`config.mk`:
```
export PLATFORM = asap7
export DESIGN_NAME = lcg_stim_engine
export DESIGN_NICKNAME = d
export VERILOG_FILES = /design/src/rtl/lcg_stim_engine.sv
export SDC_FILE = /design/constraint.sdc
export NUM_CORES = 2
export LEC_CHECK = 0
export ABC_AREA = 1
export BUFFER_PORTS_ARGS = -buffer_cell BUFx2_ASAP7_75t_R
export CAP_MARGIN = 25
export CORE_MARGIN = 2
export CORE_UTILIZATION = 50
export CORNER = BC
export DETAILED_ROUTE_END_ITERATION = 7
export PLACE_DENSITY = 0.79
export RECOVER_POWER = 100
export SLEW_MARGIN = 20
export SYNTH_ARGS = -nofsm -noshare
export SYNTH_HDL_FRONTEND = slang
export SYNTH_SLANG_ARGS = --single-unit
```
`constraint.sdc`:
```
# times in ps, capacitances in fF
create_clock -name clk -period 1240 [get_ports clk]
set_input_delay 310 -clock clk [delete_from_list [all_inputs] [get_ports clk]]
set_output_delay 310 -clock clk [all_outputs]
set_load 1 [all_outputs]
```
`src/rtl/lcg_stim_engine.sv`:
```
// ============================================================================
// Module   : lcg_stim_engine
// Purpose  : Stimulus/response engine. Drives a wide stimulus vector into a
//            device under test from one of four pattern generators (LCG,
//            hold, walking-one, all-zero) for a programmed number of cycles,
//            then keeps capturing responses for a fixed drain window while
//            compacting every response into a 32-bit rotating-XOR signature.
// Ports    : clk        - clock, rising edge active
//            rst_n      - asynchronous active-low reset
//            start      - run request, honoured only in IDLE or DONE
//            mode       - pattern select, latched at start
//                         (0 LCG, 1 hold, 2 walking-one, 3 all-zero)
//            seed       - LCG seed, latched at start
//            cycles     - number of RUN vectors, latched at start
//            stim_flat  - stimulus vector (IN_W bits)
//            stim_valid - stim_flat is live (PRIME or RUN)
//            resp_flat  - response vector (OUT_W bits)
//            busy       - high in PRIME, RUN and DRAIN
//            done       - high in DONE
//            cyc_count  - RUN vectors issued so far (saturating)
//            signature  - response compaction result
// Revision : 1.0 - initial release
// ============================================================================
`default_nettype none

module lcg_stim_engine #(
  parameter int IN_W      = 136,
  parameter int OUT_W     = 159,
  parameter int DRAIN_LAT = 2
) (
  input  logic             clk,
  input  logic             rst_n,
  input  logic             start,
  input  logic [1:0]       mode,
  input  logic [31:0]      seed,
  input  logic [31:0]      cycles,
  output logic [IN_W-1:0]  stim_flat,
  output logic             stim_valid,
  input  logic [OUT_W-1:0] resp_flat,
  output logic             busy,
  output logic             done,
  output logic [31:0]      cyc_count,
  output logic [31:0]      signature
);

  // --------------------------------------------------------------------------
  // Constants
  // --------------------------------------------------------------------------
  localparam int NCH  = (IN_W + 31) / 32;   // stimulus chunks per refill
  localparam int NRCH = (OUT_W + 31) / 32;  // response chunks folded

  localparam logic [31:0] LCG_A = 32'h41C6_4E6D;
  localparam logic [31:0] LCG_C = 32'h0000_3039;

  localparam logic [2:0] S_IDLE  = 3'd0;
  localparam logic [2:0] S_PRIME = 3'd1;
  localparam logic [2:0] S_RUN   = 3'd2;
  localparam logic [2:0] S_DRAIN = 3'd3;
  localparam logic [2:0] S_DONE  = 3'd4;

  localparam logic [1:0] M_LCG  = 2'd0;
  localparam logic [1:0] M_HOLD = 2'd1;
  localparam logic [1:0] M_WALK = 2'd2;
  localparam logic [1:0] M_ZERO = 2'd3;

  localparam logic [3:0]      DRAIN_LAST = 4'((DRAIN_LAT > 0) ? (DRAIN_LAT - 1) : 0);
  localparam logic [IN_W-1:0] WALK_FIRST = IN_W'(1);

  // Jump-ahead coefficients: n LCG steps from s equal (MUL_n * s + ADD_n).
  // Every chunk of a refill is then one multiply-add off the same source
  // value instead of a serial chain of NCH multipliers.
  function automatic logic [31:0] jump_mul(input int n);
    logic [31:0] m;
    m = 32'd1;
    for (int i = 0; i < n; i++) begin
      m = m * LCG_A;
    end
    return m;
  endfunction

  function automatic logic [31:0] jump_add(input int n);
    logic [31:0] c;
    c = 32'd0;
    for (int i = 0; i < n; i++) begin
      c = c * LCG_A + LCG_C;
    end
    return c;
  endfunction

  // --------------------------------------------------------------------------
  // State
  // --------------------------------------------------------------------------
  logic [2:0]      state_q,  state_d;
  logic [1:0]      mode_q,   mode_d;
  logic [31:0]     cycles_q, cycles_d;
  logic [31:0]     lcg_q,    lcg_d;
  logic [IN_W-1:0] stim_q,   stim_d;
  logic [31:0]     cyc_q,    cyc_d;
  logic [31:0]     sig_q,    sig_d;
  logic [3:0]      drain_q,  drain_d;

  // --------------------------------------------------------------------------
  // Vector generation
  // --------------------------------------------------------------------------
  // A start (from IDLE or DONE) loads the PRIME vector straight from the
  // input seed/mode; every later load works from the registered copies.
  logic            w_from_rest;
  logic [31:0]     w_lcg_src;
  logic [1:0]      w_mode_sel;
  logic [31:0]     chunk_val [NCH];
  logic [IN_W-1:0] w_refill;
  logic [31:0]     w_refill_last;
  logic [IN_W-1:0] w_walk_next;
  logic [IN_W-1:0] w_load_vec;
  logic            w_load_steps;

  assign w_from_rest   = (state_q == S_IDLE) || (state_q == S_DONE);
  assign w_lcg_src     = w_from_rest ? seed : lcg_q;
  assign w_mode_sel    = w_from_rest ? mode : mode_q;
  assign w_refill_last = chunk_val[NCH-1];

  for (genvar k = 0; k < NCH; k++) begin : g_chunk
    localparam logic [31:0] K_MUL = jump_mul(k + 1);
    localparam logic [31:0] K_ADD = jump_add(k + 1);

    assign chunk_val[k] = K_MUL * w_lcg_src + K_ADD;

    if (32 * (k + 1) <= IN_W) begin : g_full
      assign w_refill[32*k +: 32] = chunk_val[k];
    end else begin : g_part
      // Partial top chunk keeps the low bits of its LCG value.
      assign w_refill[IN_W-1:32*k] = chunk_val[k][IN_W-32*k-1:0];
    end
  end

  // Walking-one advances by rotating the current one-hot vector, which
  // gives bit index (vectors issued) mod IN_W without a separate counter.
  if (IN_W == 1) begin : g_walk_single
    assign w_walk_next = stim_q;
  end else begin : g_walk_rot
    assign w_walk_next = {stim_q[IN_W-2:0], stim_q[IN_W-1]};
  end

  always_comb begin
    w_load_vec   = '0;
    w_load_steps = 1'b0;
    case (w_mode_sel)
      M_LCG: begin
        w_load_vec   = w_refill;
        w_load_steps = 1'b1;
      end
      M_HOLD: begin
        // Only the PRIME vector is generated; RUN keeps presenting it.
        if (w_from_rest) begin
          w_load_vec   = w_refill;
          w_load_steps = 1'b1;
        end else begin
          w_load_vec = stim_q;
        end
      end
      M_WALK: begin
        w_load_vec = w_from_rest ? WALK_FIRST : w_walk_next;
      end
      M_ZERO: begin
        w_load_vec = '0;
      end
      default: begin
        w_load_vec = '0;
      end
    endcase
  end

  // --------------------------------------------------------------------------
  // Response compaction
  // --------------------------------------------------------------------------
  logic [31:0] resp_chunk [NRCH];
  logic [31:0] w_fold;
  logic [31:0] w_sig_step;

  for (genvar r = 0; r < NRCH; r++) begin : g_rchunk
    if (32 * (r + 1) <= OUT_W) begin : g_full
      assign resp_chunk[r] = resp_flat[32*r +: 32];
    end else begin : g_part
      assign resp_chunk[r] = {{(32*(r+1)-OUT_W){1'b0}}, resp_flat[OUT_W-1:32*r]};
    end
  end

  always_comb begin
    w_fold = '0;
    for (int i = 0; i < NRCH; i++) begin
      w_fold = w_fold ^ resp_chunk[i];
    end
  end

  assign w_sig_step = {sig_q[30:0], sig_q[31]} ^ w_fold;

  // --------------------------------------------------------------------------
  // Control
  // --------------------------------------------------------------------------
  logic [31:0] w_cyc_inc;

  assign w_cyc_inc = (cyc_q == 32'hFFFF_FFFF) ? cyc_q : (cyc_q + 32'd1);

  always_comb begin
    state_d  = state_q;
    mode_d   = mode_q;
    cycles_d = cycles_q;
    lcg_d    = lcg_q;
    stim_d   = stim_q;
    cyc_d    = cyc_q;
    sig_d    = sig_q;
    drain_d  = drain_q;

    case (state_q)
      S_IDLE, S_DONE: begin
        if (start) begin
          mode_d   = mode;
          cycles_d = cycles;
          cyc_d    = '0;
          sig_d    = 32'hFFFF_FFFF;
          // The LCG is seeded and the PRIME vector drawn from it on the same
          // edge, so the state lands on the last value of that refill.
          lcg_d    = w_load_steps ? w_refill_last : seed;
          stim_d   = w_load_vec;
          state_d  = S_PRIME;
        end
      end

      S_PRIME: begin
        if (cycles_q != '0) begin
          state_d = S_RUN;
          stim_d  = w_load_vec;
          cyc_d   = w_cyc_inc;
          if (w_load_steps) begin
            lcg_d = w_refill_last;
          end
        end else if (DRAIN_LAT == 0) begin
          state_d = S_DONE;
        end else begin
          state_d = S_DRAIN;
          drain_d = '0;
        end
      end

      S_RUN: begin
        sig_d = w_sig_step;
        // cyc_q counts the vector on display now, so equality means the
        // last RUN vector has been presented.
        if (cyc_q == cycles_q) begin
          if (DRAIN_LAT == 0) begin
            state_d = S_DONE;
          end else begin
            state_d = S_DRAIN;
            drain_d = '0;
          end
        end else begin
          stim_d = w_load_vec;
          cyc_d  = w_cyc_inc;
          if (w_load_steps) begin
            lcg_d = w_refill_last;
          end
        end
      end

      S_DRAIN: begin
        sig_d = w_sig_step;
        if (drain_q == DRAIN_LAST) begin
          state_d = S_DONE;
        end else begin
          drain_d = drain_q + 4'd1;
        end
      end

      default: begin
        state_d = S_IDLE;
      end
    endcase
  end

  always_ff @(posedge clk or negedge rst_n) begin
    if (!rst_n) begin
      state_q  <= S_IDLE;
      mode_q   <= '0;
      cycles_q <= '0;
      lcg_q    <= '0;
      stim_q   <= '0;
      cyc_q    <= '0;
      sig_q    <= '0;
      drain_q  <= '0;
    end else begin
      state_q  <= state_d;
      mode_q   <= mode_d;
      cycles_q <= cycles_d;
      lcg_q    <= lcg_d;
      stim_q   <= stim_d;
      cyc_q    <= cyc_d;
      sig_q    <= sig_d;
      drain_q  <= drain_d;
    end
  end

  // --------------------------------------------------------------------------
  // Outputs
  // --------------------------------------------------------------------------
  assign stim_flat  = stim_q;
  assign stim_valid = (state_q == S_PRIME) || (state_q == S_RUN);
  assign busy       = (state_q == S_PRIME) || (state_q == S_RUN) || (state_q == S_DRAIN);
  assign done       = (state_q == S_DONE);
  assign cyc_count  = cyc_q;
  assign signature  = sig_q;

endmodule

`default_nettype wire

```
==> summary.md <==
| Metric | Value |
|---|---|
| Top delay family on crit path | `buffers and inverters` |
| Tightest Pin Transition | `264 ps` |
| Async set-or-reset flop fraction in the synthesized netlist | `100%` |
| Area contributors post-synth | `FAx1 (19%), XOR2x2 (18%), DFFASRHQNx1 (13%)` |
| Post-DP HPWL | `between 20000 and 25000 um` |
| RSZ-0062 raised after global routing | `no` |
| CTS tree | `built` |
| Ant. Diodes | `0` |
| Wire per inst | `around 3.2 um` |
| Worst Setup Start Kind | `input port` |
| Setup bufs post-CTS | `0` |
| GRT Resource Usage Total | `~15%` |
| #FFs+latches synth | `approximately 270` |
| Gpl congestion | `~0.75` |
| CTS sink count | `roughly 270` |
| Sequential fraction of the synthesis area | `roughly 13%` |
| DIE AREA | `roughly 1900 um2` |
| Core Rows | `between 100 and 150` |
| Reg2reg start | `state_q[1]` |
| Synth-to-layout area growth | `6.85%` |
| Avg Inst Size Synth | `between 0.1 and 0.15 um2` |
| FMAX | `0.866 GHz` |
| Num CTS Buffers | `18` |
| Reg2Reg Setup Slack | `128 ps` |
| Slowest Stage Delay on Critical Path | `around 72 ps` |
| CTS Hold Bufs | `0` |
| Worst rel slew slack | `between 10% and 20%` |
| CTS Buffer Depth | `3` |
| Share of the synthesized area in the top cell type | `between 10% and 20%` |
| Reg clk slew, reported paths | `17 ps` |
| Max-slew violations | `0` |
| Resized Gates After CTS | `0` |
| Antenna Nets Post-Route | `0` |
| Layout Nets | `approximately 7.9k` |
| Crit end category | `flop` |
| Die X | `about 43 um` |
| Mapped Area | `between 700 and 800 um2` |
| Number of cells on the critical path | `34` |
| DR vias | `between 50k and 60k` |
| Final setup violation count | `0` |
| Max_cap viols | `0` |
| Synth warnings | `1` |
| Initial core utilization | `50.5%` |
| Setup crit start | `seed[1]` |
| Num ports | `around 430` |
| Post-synth top area cell | `FAx1` |
| DIE HEIGHT | `approximately 43 um` |
| Run status | `finished clean` |
| Layout cell share with drive strength beyond 1 | `roughly a third` |
| Part of the cycle the worst path needs | `93.2%` |
| CP Class | `in -> reg` |
| Setup TNS | `0 ps` |
| Synth unique cells | `44` |
| Worst Hold Class | `reg -> reg` |
| Worst Path Max Fanout | `36` |
| Final worst path period need | `1155 ps` |
| WP data arrival | `1218 ps` |
| Fin util | `between 50% and 60%` |
| Clock Tree Root | `BUFx8` |
| Worst Path Required | `between 1000 and 1500 ps` |
| Number of global-route vias before repair | `between 50k and 60k` |
| CTS H-tree lvls | `1` |
| Worst-Skew Late Latency | `75 ps` |
| Gate Count Post-Synth | `approximately 6.4k` |
| First-pass detailed-route iteration total | `8` |
| Buf+Inv Stages, Crit Path | `6` |
| Final clock skew | `about 8 ps` |
| Main synth FF type | `DFFASRHQNx1` |
| Reg2reg path depth | `38` |
| RR Endpoint | `stim_flat[30]` |
| Critical-path top delay cell | `BUFx2` |
| GRT overflow | `0` |
| Core Box Area | `~1500 um2` |
| Worst Setup EP | `stim_flat[126]` |
| Hold Slack | `around 39 ps` |
| Final Hold Vio Count | `0` |
| Largest net degree at the start of global routing | `~110` |
| Final wirelength | `23600 um` |
| First-pass GRT wire length | `between 30000 and 40000 um` |
| PortBufs | `between 400 and 500` |
| # DRC | `0` |
| Number of DRC markers in iteration 0 | `1547` |
| Vias per inst | `about 8.0` |
worst min path at each step:
stage / end / slack (ps) / cells past startpoint / startpoint
5_1_grt: stim_flat[102] / 40 / 1 / stim_flat[102]
4_1_cts: lcg_q[19] / 40 / 1 / lcg_q[19]
3_3_place_gp: lcg_q[13] / 39 / 1 / lcg_q[13]
2_1_floorplan: stim_flat[33] / 37 / 1 / stim_flat[33]
6_report: lcg_q[19] / 39 / 1 / lcg_q[19]
3_5_place_dp: lcg_q[19] / 39 / 1 / lcg_q[19]
cell type report:
| type | count | area, um2 |
|---|---|---|
| fillers | 7663 | 700 |
| clock inverters | 5 | 0.904 |
| inverters | 1356 | 59.4 |
| tie cells | 273 | 11.9 |
| flip-flops and latches | 273 | 103 |
| clock buffers | 26 | 6.69 |
| repair buffers | 520 | 39.8 |
| multi-input cells | 4549 | 588 |
| well taps | 361 | 10.5 |
cell families after synthesis:
kind of cell             Yosys count  share of synthesized area [%]
other                              1                        0.00570
buffers and inverters           1589                           9.99
AND/OR/NAND/NOR                 1564                           18.2
AO/OA/AOI/OAI                   1148                           16.0
adder cells (fa/ha/maj)          764                           19.9
flip-flops                       273                           13.5
XOR/XNOR                        1073                           22.4
registers in the layout (all words and copies together) (netlist names):
signal / cells
cyc_count: 32
cycles_q: 32
drain_q: 4
lcg_q: 32
mode_q: 2
signature: 32
state_q: 3
stim_flat: 136
routing by layer:
metal	part of all wire [%]	GRT usage, %	wire length (um)	vias up
M4	21	8.65	4890	1107
M6	0.43	0.0889	102	0
M7	0	0	0	-
M3	46	28.8	10800	6380
M5	6.4	5.15	1510	111
M1	-	-	-	18900
M2	27	30.5	6350	32500
stage by stage:
stage | cells | cell area [um2] | setup slack, ps
2_1_floorplan | 6684 | 780 | 100
3_3_place_gp | 7327 | 813 | 62.8
3_5_place_dp | 7330 | 813 | 51.4
4_1_cts | 7361 | 821 | 128
5_1_grt | 7363 | 820 | 71.7
6_report | 7363 | 820 | 84.6
cell usage in the layout, fill, tap and decap left out, drive strengths merged, types with 146 or more instances in the layout:
master / synthesis / final
DFFASRHQN: 273 / 273
NAND2: 356 / 356
XOR2: 850 / 850
AND2: 469 / 469
XNOR2: 223 / 223
NOR2: 505 / 505
AND3: 146 / 146
TIEHI: 1 / 273
FA: 720 / 720
OA21: 183 / 183
AO21: 474 / 474
INV: 1356 / 1359
BUF: 233 / 546
worst register-to-register path, delay by kind of cell (launching register included):
kind	cells	stage delay (ps)
fa+ha+maj	4	197
xor+xnor	2	57
simple gates	11	291
compound gates	14	275
flops	1	91
buf+inv	7	186
synthesized netlist by cell type, types with 7 or more instances:
master / number
XOR2x2: 848
INVx2: 7
OR3x1: 7
INVx1: 1348
AOI21x1: 134
NAND2x1: 344
AOI22x1: 61
NOR2x1: 500
BUFx3: 11
AND3x1: 146
AO221x1: 21
XNOR2x2: 221
OAI22x1: 18
NAND2x2: 12
MAJx2: 44
AO21x1: 474
OR2x2: 28
BUFx2: 220
NAND3x1: 16
FAx1: 720
OA21x2: 183
AND4x1: 15
AND2x2: 468
OAI21x1: 107
DFFASRHQNx1: 273
AO22x1: 13
AO32x1: 72
OA22x2: 56
Power is left out: the tool's default activity adds up to more than one toggle a clock period on the data nets, which glitch-free logic cannot reach.
